**src/rtl/wb_pkg.sv**
```systemverilog
// Shared types and constants for the memory/write-back stage.
// Holds the stage state encoding, the zero-register constant and the commit bundle.
package wb_pkg;

    typedef enum logic [1:0] {
        IDLE,
        WAIT_MEM,
        COMMIT,
        HALT
    } wb_state_e;

    localparam logic [3:0] ZERO_REG = 4'd0;

    // One register-file write request as seen at the edge that enters COMMIT.
    typedef struct packed {
        logic        wr_en;
        logic [3:0]  dst;
        logic [15:0] data;
    } wb_commit_t;

    function automatic logic writes_reg(input logic wr_en, input logic [3:0] dst);
        return wr_en && (dst != ZERO_REG);
    endfunction

endpackage

```
**src/rtl/mem_wait_timer.sv**
```systemverilog
// Counts cycles spent waiting for load data and flags the final allowed cycle.
// timeout is high during the TIMEOUT-th consecutive cycle of run.
module mem_wait_timer #(
    parameter int TIMEOUT = 15
) (
    input  logic clk,
    input  logic rst_n,
    input  logic clear,
    input  logic run,
    output logic timeout
);

    localparam int W = $clog2(TIMEOUT + 1);

    logic [W-1:0] count;

    assign timeout = run && (count == W'(TIMEOUT - 1));

    // NOTE: sequential state uses non-blocking assignments so every flop samples pre-edge values.
    always_ff @(posedge clk or negedge rst_n) begin
        if (!rst_n) begin
            count <= '0;
        end else if (clear) begin
            count <= '0;
        end else if (run && !timeout) begin
            count <= count + 1'b1;
        end
    end

endmodule

```
**src/rtl/mem_wb_stage.sv**
```systemverilog
// Memory-wait / write-back stage: waits for load data (with timeout), then
// commits one register-file write per instruction and tracks halt and retire count.
module mem_wb_stage
    import wb_pkg::*;
#(
    parameter int MEM_TIMEOUT = 15,
    parameter int CNT_W       = 16
) (
    input  logic             clk,
    input  logic             rst_n,
    input  logic             in_valid,
    output logic             in_ready,
    input  logic             in_wr_en,
    input  logic             in_is_load,
    input  logic             in_halt,
    input  logic [3:0]       in_dst_reg,
    input  logic [15:0]      in_alu_result,
    input  logic [15:0]      mem_data,
    input  logic             mem_data_valid,
    output logic             WriteReg,
    output logic [3:0]       DstReg,
    output logic [15:0]      DstData,
    output logic             halted,
    output logic             mem_err,
    output logic [CNT_W-1:0] retired
);

    wb_state_e  state;
    logic       lat_wr_en;
    logic       lat_halt;
    logic [3:0] lat_dst;

    logic       handshake;
    logic       halt_commit;
    logic       wait_timeout;
    logic       commit_go;
    logic       commit_timeout;
    wb_commit_t commit;

    assign in_ready    = (state == IDLE) || (state == COMMIT);
    assign handshake   = in_valid && in_ready;
    // A halt commit ends the stream; anything offered alongside it is dropped.
    assign halt_commit = (state == COMMIT) && lat_halt;

    mem_wait_timer #(
        .TIMEOUT (MEM_TIMEOUT)
    ) u_wait_timer (
        .clk     (clk),
        .rst_n   (rst_n),
        .clear   (state != WAIT_MEM),
        .run     (state == WAIT_MEM),
        .timeout (wait_timeout)
    );

    // NOTE: every always_comb output gets a default first so no path can infer a latch.
    always_comb begin
        commit_go      = 1'b0;
        commit_timeout = 1'b0;
        commit         = '{wr_en: lat_wr_en, dst: lat_dst, data: mem_data};
        case (state)
            IDLE, COMMIT: begin
                if (handshake && !in_is_load && !halt_commit) begin
                    commit_go = 1'b1;
                    commit    = '{wr_en: in_wr_en, dst: in_dst_reg, data: in_alu_result};
                end
            end
            WAIT_MEM: begin
                if (mem_data_valid) begin
                    commit_go = 1'b1;
                end else if (wait_timeout) begin
                    commit_go      = 1'b1;
                    commit_timeout = 1'b1;
                    commit.data    = 16'h0000;
                end
            end
            default: ;
        endcase
    end

    always_ff @(posedge clk or negedge rst_n) begin
        if (!rst_n) begin
            state     <= IDLE;
            lat_wr_en <= 1'b0;
            lat_halt  <= 1'b0;
            lat_dst   <= ZERO_REG;
            WriteReg  <= 1'b0;
            DstReg    <= ZERO_REG;
            DstData   <= 16'h0000;
            halted    <= 1'b0;
            mem_err   <= 1'b0;
            retired   <= '0;
        end else begin
            WriteReg <= 1'b0;
            case (state)
                IDLE, COMMIT: begin
                    if (halt_commit) begin
                        state  <= HALT;
                        halted <= 1'b1;
                    end else if (handshake) begin
                        lat_wr_en <= in_wr_en;
                        lat_dst   <= in_dst_reg;
                        lat_halt  <= in_halt;
                        state     <= in_is_load ? WAIT_MEM : COMMIT;
                    end else begin
                        state <= IDLE;
                    end
                end
                WAIT_MEM: begin
                    if (commit_go) begin
                        state <= COMMIT;
                    end
                    if (commit_timeout) begin
                        mem_err <= 1'b1;
                    end
                end
                HALT:    state <= HALT;
                default: state <= IDLE;
            endcase

            // Outputs are loaded on entry to COMMIT so they are valid for that whole cycle.
            if (commit_go) begin
                WriteReg <= writes_reg(commit.wr_en, commit.dst);
                DstReg   <= commit.dst;
                DstData  <= commit.data;
                if (retired != {CNT_W{1'b1}}) begin
                    retired <= retired + 1'b1;
                end
            end
        end
    end

endmodule
```
**config.mk**
```make
export PLATFORM = ihp-sg13g2
export DESIGN_NAME = mem_wb_stage
export DESIGN_NICKNAME = d
export VERILOG_FILES = /design/src/rtl/wb_pkg.sv /design/src/rtl/mem_wait_timer.sv /design/src/rtl/mem_wb_stage.sv
export SDC_FILE = /design/constraint.sdc
export NUM_CORES = 1
export LEC_CHECK = 0
export BUFFER_PORTS_ARGS = -buffer_cell sg13g2_buf_2
export CAP_MARGIN = 20
export CORE_MARGIN = 24
export CORE_UTILIZATION = 46
export CTS_CLUSTER_SIZE = 4
export DETAILED_ROUTE_END_ITERATION = 7
export HOLD_SLACK_MARGIN = 0.02
export MAX_ROUTING_LAYER = Metal4
export PLACE_DENSITY_LB_ADDON = 0.2
export SYNTH_ARGS = -nofsm -noshare
export SYNTH_HDL_FRONTEND = slang
export SYNTH_SLANG_ARGS = --single-unit
```
**constraint.sdc**
```tcl
create_clock -name clk -period 1.1 [get_ports clk]
set_clock_uncertainty 0.1 [all_clocks]
set_input_delay 0.22 -clock clk [delete_from_list [all_inputs] [get_ports clk]]
set_output_delay 0.22 -clock clk [all_outputs]
set_load 0.02 [all_outputs]
```
## Word level (Yosys, flattened, before mapping)

Cells that the tools add are included.

| word-level totals | value |
|---|---|
| flip-flop bits (word level) | 51 |
| latch bits | 0 |
| bits in writable memories | 0 |
| memories kept | 0 |
| input bits | 43 |
| logic and storage cells | 59 |
| output and inout bits | 40 |
| bits in read-only memories | 0 |

| cells by class | value |
|---|---|
| bitwise logic cells | 1 |
| shift operators | 0 |
| mux-type cells | 19 |
| divide/modulo/power cells | 0 |
| eq/ne operators | 7 |
| reduce and logical (&&, ||, !) cells | 19 |
| order comparisons | 0 |
| multiply operators | 0 |
| add/sub/neg operators | 2 |

Operator list:

| cell | count |
|---|---|
| two-way mux 16 bit | 2 |
| one-hot mux 16 bit (2 select lines) | 1 |
| two-way mux 21 bit | 1 |
| adder 16 x 1 -> 16 bit (second input constant) | 1 |
| inequality test 16 bit (second input constant) | 1 |
| two-way mux 2 bit | 4 |
| two-way mux 4 bit | 2 |
| logical AND 1 bit | 7 |
| two-way mux 1 bit | 6 |
| one-hot mux 2 bit (3 select lines) | 1 |
| AND reduction 2 bit | 3 |
| two-way mux 5 bit | 1 |
| adder 4 x 1 -> 4 bit (second input constant) | 1 |
| equality test 2 bit (second input constant) | 2 |
| equality test 4 bit (second input constant) | 1 |
| nonzero test 4 bit | 1 |
| logical NOT 1 bit | 3 |
| AND reduction 3 bit | 1 |
| equality test 2 x 1 -> 1 bit (second input constant) | 1 |
| logical NOT 2 bit | 1 |
| inequality test 2 x 1 -> 1 bit (second input constant) | 1 |
| inequality test 2 bit (second input constant) | 1 |
| one-hot mux 1 bit (2 select lines) | 1 |
| nonzero test 2 bit | 1 |
| 3 further kinds | 3 |

## Longest topological paths before layout

Gate-level depths: netlist (run 1).

| depth | value |
|---|---|
| depth in word-level cells | 10 |
| depth in mapped cells | 8 |
| mapped depth without buffers | 5 |

## By module

Synthesis (run 1) repeated with hierarchy kept, for this count alone.

| unflattened totals | value |
|---|---|
| cell total of the unflattened synthesis | 225 |
| area total of the unflattened synthesis | 4258.3 sq um |

Modules (own cells, without submodules):

| module | area each (sq um) | cells an instance | instances | sequential area each (sq um) |
|---|---|---|---|---|
| mem_wb_stage | 3911.8 | 206 | 1 | 2302.5 |
| mem_wait_timer | 346.6 | 19 | 1 | 196.0 |

## Least setup slack after synthesis (run 1)

Ideal clock, no wire load.

| timing | value |
|---|---|
| kind | register to register |
| start | register retired[2] |
| end | register retired[14] |
| library setup time | 119 ps |
| data required time | 881 ps |
| clock period less this slack | 1257 ps |
| data arrival time | 1038 ps |
| buffers on the path | 1 |
| path slack | -157 ps |
| stages on the path, launching flop included | 7 |
| cell sequence | dfrbpq_1 and4_1 buf_2 nand4_1 nor3_1 nand3_1 mux2_1 |

| on the way | value |
|---|---|
| longest elaborated chain between the ends | 2 |

RTL lines:

| element | RTL line | source |
|---|---|---|
| from (decl) | mem_wb_stage.sv:25 | `output logic [CNT_W-1:0] retired` |
| from (signal assigned) | mem_wb_stage.sv:126 | `retired <= retired + 1'b1;` |
| branches (longest 2 deep; another with adder 16 x 1 -> 16 bit) | - |  |

Several ways; the timed one is not identified.
A chain may end at the register's enable or synchronous reset.

## Worst setup path after layout (run 1)

| timing | value |
|---|---|
| start | register u_wait_timer.count[1] |
| end | register retired[3] |

| on the way | value |
|---|---|
| longest elaborated chain between the ends | 6 |

RTL lines:

| element | RTL line | source |
|---|---|---|
| from (decl) | mem_wait_timer.sv:15 | `logic [W-1:0] count;` |
| from (signal assigned) | mem_wait_timer.sv:26 | `count <= count + 1'b1;` |
| equality test 4 bit | mem_wait_timer.sv:17 | `assign timeout = run && (count == W'(TIMEOUT - 1));` |
| logical AND 1 bit | mem_wait_timer.sv:17 |  |
| two-way mux 1 bit | mem_wb_stage.sv:70 | `end else if (wait_timeout) begin` |
| two-way mux 1 bit | mem_wb_stage.sv:68 | `if (mem_data_valid) begin` |
| one-hot mux 1 bit (2 select lines) | mem_wb_stage.sv:60 | `case (state)` |
| AND reduction 2 bit (no line) | - |  |

No other way between the ends.

==> results of run 1 <==
## registers in the layout, summed over array words and instances (netlist names), 2 cells and up
register / flops
DstData: 16
retired: 16
DstReg: 4
lat_dst: 4
u_wait_timer.count: 4
state: 2
## power by group through the flow
stage / Sequential [mW] / Clock, mW / Combinational [mW]
after CTS: 2.51 / 0.774 / 0.200
after floorplan: 2.57 / 0 / 0.0282
after global placement: 2.54 / 0 / 0.197
after detailed placement: 2.54 / 0 / 0.199
final: 2.51 / 0.744 / 0.198
after global routing: 2.51 / 0.842 / 0.217
## timing repair
action | in CTS | in global routing
endpoints found under the setup margin | 35 | 38
pin swaps | 13 | 11
setup buffers | 7 | 2
cloned | 0 | 0
resized for setup | 9 | 18
## worst min-delay path: cells and delay by family
kind	cells	cell delay, ps
buffers and inverters	1	60
AOI/OAI and AO/OA	1	50
and+or+nand+nor	1	40
## final cells by class
cell class	instances	area, um2
fillers	445	2900
flip-flops and latches	51	2510
multi-input cells	126	1480
repair buffers	145	1420
clock buffers	11	145
inverters	24	131
clock inverters	5	27.2
## cell families (layout without fill, tap and decap cells)
family	Yosys count	count (layout)
muxes	16	16
buffers and inverters	34	185
DFF	51	51
AOI/OAI and AO/OA	42	42
and+or+nand+nor	54	54
xor gates and xnor gates	14	14
## how the worst max path moves through the flow
stage | from | endpoint | slack, ps | cells past startpoint
2_1_floorplan | state[1] | retired[11] | -100 | 7
3_3_place_gp | in_is_load | DstData[14] | -90 | 8
3_5_place_dp | in_is_load | DstData[10] | -90 | 8
4_1_cts | state[1] | DstData[3] | -70 | 7
5_1_grt | u_wait_timer.count[1] | retired[3] | -140 | 6
6_report | u_wait_timer.count[1] | retired[3] | -70 | 6
## per-stage QoR
step / power (mW) / worst slack (ps) / std cells / instance area, um2 / hold slack, ps
finish: 3.45 / -66.3 / 362 / 5720 / 74.6
global route: 3.57 / -140 / 362 / 5720 / 57.0
CTS: 3.48 / -68.1 / 364 / 5630 / 62.6
global placement: 2.74 / -92.0 / 341 / 5370 / 174
detailed placement: 2.74 / -93.1 / 341 / 5370 / 177
floorplan: 2.60 / -102 / 211 / 4260 / 197
## per-layer routing
layer / global-route usage, % / vias up
Metal5: - / -
Metal3: 10.2 / 10
Metal2: 15.2 / 860
Metal4: 0 / 0
Metal1: - / 1078
## layout by cell type, fill, tap and decap left out, types with 3 or more instances in the layout
cell type	n
buf_1	41
nand2_1	6
a22oi_1	17
and4_1	4
buf_8	9
nor3_2	4
nand3_1	11
nand2_2	3
inv_1	29
mux2_1	16
o21ai_1	19
dfrbpq_1	43
nor3_1	3
nor2_1	5
dfrbpq_2	8
xor2_1	5
buf_2	95
nand4_1	4
xnor2_1	9
buf_4	10
==> out/results.ini, run 1 <==
[outcome]
run_status = complete, but fails checks
violations = setup timing

[synthesis]
synth_comb_area_leader = simple AND/OR/NAND/NOR gates
synth_compound_area_share_pct = 10.2
synth.top_cell.area_share_pct = 59.8
synth_mux_area_share_pct = 6.95
synthTopCellsByArea = dfrbpq_1 (60%), mux2_1 (7.0%), a22oi_1 (4.4%)
syn-cell-area_um2 = 4180
synth_nets = 254
syn_area_per_cell_um2 = 19.8
synth_most_common_cell = dfrbpq_1
synth_xor_area_share_pct = 4.87
synth_warnings = 1
synth-seq-cells = 51
synth-simple-area-share_pct = 12.6
yosys.area.top_type = dfrbpq_1
yosysSeqAreaShare_pct = 59.8
yosys-top-cells-count = dfrbpq_1 (51), inv_1 (24), o21ai_1 (19), a22oi_1 (17), mux2_1 (16)
synth_cells = 211
synth_cell_type_count = 30
synth_ff_type = dfrbpq_1

[timing]
finalHoldViolCount = 0
worst_slew_pin_slew_ps = 233
period_share_pct = 106
drv_fanout = 0
setup_tns_ps = -927
period_needed_ps = 1170
maxSlewViolCount = 0
worst_slack_ps = -66.3
setup_violations = 30
relSlewSlack_pct = 90.7
rsz0062_at_grt = true
timing.fmax_ghz = 0.857

[setup_path]
path_cells = nand3_1, nor3_2, or3_1, buf_2, nand4_1, xnor2_1
cp.required_ps = 1110
cp.arrival_ps = 1180
rr_worst_depth = 6
crit_type = reg2reg
cp_slowest_stage_delay_ps = 190
crit_fanout = 5
crit_family = simple AND/OR/NAND/NOR gates
r2r_end = retired[3]
critPathBufInv = 1
crit_slowest_cell = dfrbpq_2
crit_path_end_kind = flip-flop
regToRegStartpoint = u_wait_timer.count[1]
rrSetupSlack_ps = -70
startpoint_type = flip-flop

[power_and_ir_drop]
p_sw_uw = 528
power_density_nw_per_um2 = 604
intPower_mw = 2.92
switching_share_pct = 15.3
pwr-share-seq_pct = 72.7
pwr-share-clk_pct = 21.6
cellLeakagePower_nw = 216
comb_power_share_pct = 5.7
ir_drop_mv = 5.86

[floorplan]
tap_cells = 0
die_width_um = 143
start_util_pct = 48.4
die_area_um2 = 20500
design.core.area_um2 = 8620
io-pin-count = 83
dieHeight_um = 143
rows = 24

[clocking]
cts.clk_slew.worst_paths_ps = 50
clk_path_buf_depth = 2
clock_latency_ps = 240
htree_levels = 3
cts-hold-fix-buffers = 0
cts_tree = done
clock-root-buffer = buf_4
cts_inserted_buffers = 9
cts.sinks = 51

[global_routing]
grt_pass1_wl_mm = 13.8
grt_usage_pct = 8.61
overflow = 0
grt_start_max_net_pins = 9
grt_pass1_vias = 2164
antenna_found_initial = 0

[route]
routedLengthmetal2_mm = 4.84
metal3_length_mm = 4.32
vias = 1948
drc = 0
wl_metal4_um = 22
ant_nets = 0
drtIter0Drc = 99
vias_per_cell = 5.38
drt_wl_total_mm = 9.17
wl_per_cell_um = 25.3
firstDrtPassIters = 4
routed.top_layer = Metal4

[finish]
nNetsFinal = 400
utilization_pct = 66.3
n_antenna_cell = 0
layout-drive-gt1-share_pct = 37.6
area_growth_pct = 36.9

[hold_path]
min_to = WriteReg
hold_depth = 3
hp-start = in_wr_en
hold_path.class = in2reg

[placed_design]
place_hpwl_mm = 7.34
gp_congestion = 0.706
io_buffers = 82

[flow_run]
max_cap_violations = 0

(Power assumes the default switching activity.)
==> run 2, diff against run 1 <==
==> constraint.sdc (replaced) <==
create_clock -name clk -period 1 [get_ports clk]
set_clock_uncertainty 0.1 [all_clocks]
set_input_delay 0.2 -clock clk [delete_from_list [all_inputs] [get_ports clk]]
set_output_delay 0.2 -clock clk [all_outputs]
set_load 0.02 [all_outputs]
==> run 2 against run 1 <==
Against the previous run:
- register-to-register slack got worse by 120 ps
- via count increased by 6.0%
- non-clock buffer count increased by 11
- the flow still finishes with violations (setup timing)
- die area unchanged
- largest cell class unchanged
- sequential cell count unchanged
- power increased by 11%
- combinational power increased by 23%
- fmax decreased by 1.6%
- cell count increased by 3.0%
- utilization increased by 3.9 points
- clock power increased by 11%
==> out/results.ini, run 2 (same netlist as run 1, synthesis figures left out) <==
[floorplan]
io-pin-count = 83  ; unchanged
tap_cells = 0  ; unchanged
die_area_um2 = 20500  ; unchanged
dieHeight_um = 143  ; unchanged
die_width_um = 143  ; unchanged
rows = 24  ; unchanged
design.core.area_um2 = 8620  ; unchanged
start_util_pct = 48.4  ; unchanged

[power_and_ir_drop]
total_power_mw = 3.83  ; +11%
cellLeakagePower_nw = 208  ; -3.8%
power_density_nw_per_um2 = 632  ; +4.7%
ir_drop_mv = 12.3  ; +110%

[setup_path]
cp.required_ps = 1020  ; -90 ps
crit_fanout = 6  ; +1
startpoint_type = flip-flop
regToRegStartpoint = state[0]
cp.arrival_ps = 1200  ; +20 ps
crit_type = reg2reg
startpoint = state[0]
crit_path_end_kind = flip-flop

[timing]
worst_slack_ps = -185  ; -118 ps
period_needed_ps = 1180  ; +18.5 ps
setup_violations = 38  ; +27%
hold_ws_ps = 57.0  ; -17.5 ps
worst_slew_pin_slew_ps = 173  ; -60.0 ps
period_share_pct = 118  ; +12 points
rsz0062_at_grt = true
maxSlewViolCount = 0  ; unchanged
setup_tns_ps = -5240  ; -4310 ps
finalHoldViolCount = 0  ; unchanged
timing.fmax_ghz = 0.844  ; -1.6%
drv_fanout = 0  ; unchanged
relSlewSlack_pct = 93.1  ; +2.4 points

[route]
ant_nets = 0  ; unchanged
wl_per_cell_um = 27.1  ; +6.8%
drtIter0Drc = 106  ; +7.1%
firstDrtPassIters = 4  ; unchanged
drt_wl_total_mm = 10.1  ; +10%
drc = 0  ; unchanged
vias_per_cell = 5.54  ; +2.9%
vias = 2065  ; +6.0%

[hold_path]
hold_path.class = in2reg
hp-start = in_halt

[global_routing]
grt_pass1_wl_mm = 14.9  ; +8.0%
grt_usage_pct = 9.30  ; +0.69 points
antenna_found_initial = 0  ; unchanged
grt_start_max_net_pins = 9  ; unchanged
overflow = 0  ; unchanged
grt_pass1_vias = 2201  ; +1.7%

[finish]
final_cell_mix = buf_2 (90), buf_1 (42), dfrbpq_1 (41)
area_growth_pct = 45.0
n_antenna_cell = 0  ; unchanged
reg.largest.list = DstData (16), retired (16)
nNetsFinal = 411  ; +2.8%
layout-drive-gt1-share_pct = 41.6  ; +4.0 points
layout_commonest_cell = buf_2

[clocking]
cts.sinks = 51  ; unchanged
clock_latency_ps = 230  ; about the same
clk_path_buf_depth = 2  ; unchanged
cts_inserted_buffers = 9  ; unchanged
clock-root-buffer = buf_4
cts.clk_slew.worst_paths_ps = 50  ; about the same
htree_levels = 3  ; unchanged
cts-hold-fix-buffers = 0  ; unchanged
cts_tree = done

[placed_design]
place_hpwl_mm = 7.83  ; +6.6%
gp_congestion = 0.700  ; -0.92%
io_buffers = 82  ; unchanged

[outcome]
run_status = complete, but fails checks
violations = setup timing

[flow_run]
max_cap_violations = 0  ; unchanged

==> run 2: cell types whose count changed in the layout (fill, tap and decap cells not counted), moves of 2 or more <==
cell,previous run,this run
dfrbpq_1,43,41
nor3_2,4,6
buf_2,95,90
inv_1,29,27
nor3_1,3,1
buf_8,9,20
dfrbpq_2,8,10
buf_4,10,13
==> run 2: final timing paths <==
| path | to | slack, ps | cells past startpoint |
|---|---|---|---|
| max | DstReg[3] | -180 | 7 |
| min | lat_halt | 60 | 2 |
| max reg2reg | DstReg[3] | -180 | 7 |
| min reg2reg | halted | 180 | 1 |
| max in group asynchronous | DstData[14] | 420 | 3 |
| min in group asynchronous | retired[14] | 130 | 1 |
==> run 2: power by group <==
part | internal (mW) | total (mW) | switching [mW]
combinational | 0.121 | 0.243 | 0.121
clock | 0.369 | 0.826 | 0.456
sequential | 2.74 | 2.76 | 0.0152
total | 3.24 | 3.83 | 0.593
==> run 2: layer usage <==
metal   share of wire, %  track usage, %  routed length (um)  vias to the layer above
Metal1                 -               -                   -                     1095
Metal2                55            17.4                5540                      940
Metal3                43            10.2                4300                       30
Metal4               2.5               0                 249                        0
Metal5                 0               -                   0                        -
==> run 2: final cells by class <==
type                    count  area, um2
fillers                   401       2570
flip-flops and latches     51       2520
repair buffers            156       1730
multi-input cells         126       1500
clock buffers              11        145
inverters                  24        138
clock inverters             5       27.2
==> run 2: through the flow <==
stage               worst slack [ps]  cell area, um2  cells  util, %
global placement                -169            5420    342     62.9
floorplan                       -202            4260    211        -
detailed placement              -195            5420    342     62.9
global route                    -264            6060    373     70.2
CTS                             -177            5820    369     67.5
finish                          -185            6060    373     70.2
==> run 2: repair_timing <==
| action | 4_1_cts | 5_1_grt |
|---|---|---|
| gates resized for setup | 23 | 29 |
| setup buffers | 11 | 8 |
| pin swaps | 16 | 16 |
| setup endpoints to repair | 40 | 49 |
==> run 2: critical path: stages (launching register included) <==
cell	delay (ps)
dfrbpq_2	210
a21oi_2	90
and3_2	170
buf_8	90
buf_8	70
buf_16	70
mux2_1	150
mux2_1	120
==> run 3, diff against run 2 <==
--- a/config.mk
+++ b/config.mk
@@ -14,6 +14,7 @@
 export HOLD_SLACK_MARGIN = 0.02
 export MAX_ROUTING_LAYER = Metal4
 export PLACE_DENSITY_LB_ADDON = 0.2
+export SETUP_SLACK_MARGIN = 0.4
 export SYNTH_ARGS = -nofsm -noshare
 export SYNTH_HDL_FRONTEND = slang
 export SYNTH_SLANG_ARGS = --single-unit
==> run 3 against run 2 <==
Against the previous run:
- the run still ends with setup timing unresolved
- combinational power grew 44%
- power is 4.3% higher
- non-clock buffer count up 44
- largest power group unchanged
==> out/results.ini, run 3 (same netlist as run 1, synthesis figures left out) <==
[setup_path]
rrSetupSlack_ps = -350  ; -170 ps
startpoint_type = flip-flop
regToRegStartpoint = u_wait_timer.count[2]
cp.required_ps = 1030  ; about the same
startpoint = u_wait_timer.count[2]
path_cells = nand3_1, buf_1, buf_2, buf_1, buf_1, buf_2, buf_1, buf_1, buf_2, buf_1, buf_2, and2_1
crit_path_end_kind = flip-flop
cpMostUsedCell = buf_1
crit_slowest_cell = dfrbpq_2
cp.arrival_ps = 1380  ; +180 ps
r2r_end = u_wait_timer.count[0]
crit_fanout = 3  ; -3
crit_type = reg2reg
cp_slowest_stage_delay_ps = 200  ; about the same
rr_worst_depth = 12  ; +5

[route]
drtIter0Drc = 185  ; +75%
drc = 0  ; unchanged
drt_wl_total_mm = 13.2  ; +31%
vias_per_cell = 5.94  ; +7.4%
ant_nets = 0  ; unchanged
firstDrtPassIters = 4  ; unchanged
wl_per_cell_um = 31.7  ; +17%
vias = 2479  ; +20%

[floorplan]
dieHeight_um = 143  ; unchanged
io-pin-count = 83  ; unchanged
die_area_um2 = 20500  ; unchanged
rows = 24  ; unchanged
start_util_pct = 48.4  ; unchanged
design.core.area_um2 = 8620  ; unchanged
tap_cells = 0  ; unchanged
die_width_um = 143  ; unchanged

[placed_design]
place_hpwl_mm = 7.52  ; -4.0%
place_inst = 342  ; unchanged
gp_congestion = 0.662  ; -5.4%
postPlaceCellArea_um2 = 5400  ; -0.44%
pre_cts_ws_ps = -225  ; -30.3 ps
io_buffers = 82  ; unchanged

[finish]
stdcell_count = 417  ; +12%
layout_commonest_cell = buf_1
layout-drive-gt1-share_pct = 49.6  ; +8.1 points
reg.largest.list = DstData (16), retired (16)
nNetsFinal = 455  ; +11%
n_antenna_cell = 0  ; unchanged
fillers = 256  ; -36%
final_cell_mix = buf_1 (71), buf_2 (60), buf_8 (59)
area_growth_pct = 76.3
seqCellArea_um2 = 2570  ; +2.3%
multi_input_area_um2 = 1530  ; +1.9%
final_cell_area_um2 = 7360  ; +22%

[global_routing]
grt_pass1_wl_mm = 17.3  ; +16%
overflow = 0  ; unchanged
grt_start_max_net_pins = 9  ; unchanged
antenna_found_initial = 0  ; unchanged
grt_pass1_vias = 2377  ; +8.0%
grt_usage_pct = 10.9  ; +1.6 points

[flow_run]
max_cap_violations = 0  ; unchanged

[timing]
period_share_pct = 135  ; +17 points
worst_slew_pin_slew_ps = 201  ; +27.9 ps
finalHoldViolCount = 0  ; unchanged
worst_slack_ps = -355  ; -170 ps
timing.fmax_ghz = 0.738  ; -13%
relSlewSlack_pct = 92.0  ; -1.1 points
setup_violations = 42  ; +11%
drv_fanout = 0  ; unchanged
maxSlewViolCount = 0  ; unchanged
period_needed_ps = 1350  ; +170 ps
rsz0062_at_grt = true

[clocking]
clock-root-buffer = buf_4
htree_levels = 3  ; unchanged
clock_latency_ps = 230  ; about the same
cts_tree = done
clk_path_buf_depth = 2  ; unchanged
cts.clk_slew.worst_paths_ps = 60  ; about the same
cts.sinks = 51  ; unchanged
cts-hold-fix-buffers = 0  ; unchanged
cts_inserted_buffers = 9  ; unchanged

[outcome]
run_status = complete, but fails checks
violations = setup timing

[hold_path]
hp-start = mem_data[10]
min_to = DstData[10]
hold_path.class = in2reg
hold_depth = 3  ; +1

[power_and_ir_drop]
pwr-share-clk_pct = 21.2  ; -0.4 points
pwr-share-seq_pct = 70.0  ; -2.1 points
intPower_mw = 3.34  ; +3.3%
power_density_nw_per_um2 = 542  ; -14%
cellLeakagePower_nw = 178  ; -14%
total_power_mw = 3.99  ; +4.3%
ir_drop_mv = 7.01  ; -43%
comb_power_share_pct = 8.8  ; +2.5 points
switching_share_pct = 16.2  ; +0.75 points
p_sw_uw = 648  ; +9.3%

-- run 3: cell count changes in the layout (fill, tap and decap cells not counted), moves of 2 or more --
cell / previous run / this run
buf_1: 42 / 71
buf_16: 2 / 11
buf_2: 90 / 60
buf_4: 13 / 10
buf_8: 20 / 59
dfrbpq_1: 41 / 9
dfrbpq_2: 10 / 42
nand2_1: 6 / 4
nand2_2: 3 / 5
nor2_1: 5 / 2
nor2_2: 2 / 5
-- run 3: metal layers --
metal / up-vias / wire length (um) / global-route usage (%)
Metal4: 0 / 878 / 0.504
Metal3: 126 / 4810 / 10.2
Metal2: 1174 / 7510 / 22.1
Metal1: 1179 / - / -
Metal5: - / 0 / -
-- run 3: how the worst max path moves through the flow --
stage | depth (start not counted) | slack (ps) | to
global placement | 7 | -150 | retired[5]
finish | 12 | -350 | u_wait_timer.count[0]
detailed placement | 6 | -230 | retired[14]
floorplan | 7 | -200 | retired[3]
global route | 12 | -400 | u_wait_timer.count[0]
CTS | 12 | -180 | u_wait_timer.count[0]
-- run 3: worst max-delay path: cells and delay by family, from the launching register on --
kind	cells	cell delay [ps]
buffers and inverters	10	750
flip-flops	1	200
AND/OR/NAND/NOR	2	180
-- run 3: power by group through the flow --
stage,clock network [mW],registers [mW],logic (mW)
floorplan,0,2.83,0.0310
global route,0.937,2.80,0.371
detailed placement,0,2.80,0.225
CTS,0.828,2.79,0.319
finish,0.845,2.80,0.351
global placement,0,2.80,0.220
-- run 3: metrics by stage --
step | hold WS [ps] | util (%) | TNS, ps
2_1_floorplan | 186 | - | -5420
3_3_place_gp | 176 | 62.6 | -4400
3_5_place_dp | 175 | 62.6 | -5930
4_1_cts | 52.0 | 79.3 | -3780
5_1_grt | 36.8 | 85.4 | -12160
6_report | 53.8 | 85.4 | -9360
-- run 3: layout make-up --
cell class / instances / share of cell area [%]
Clock buffer: 11 / 1.97
Clock inverter: 5 / 0.370
Inverter: 24 / 1.85
Multi-Input combinational cell: 126 / 20.8
Sequential cell: 51 / 35.0
Timing Repair Buffer: 200 / 40.1
-- run 3: what timing repair did --
action                                  CTS  global route
cloned                                    0             0
resized for setup                       122            41
endpoints found under the setup margin   99            98
pin swaps                                26            11
setup buffers                            33            26
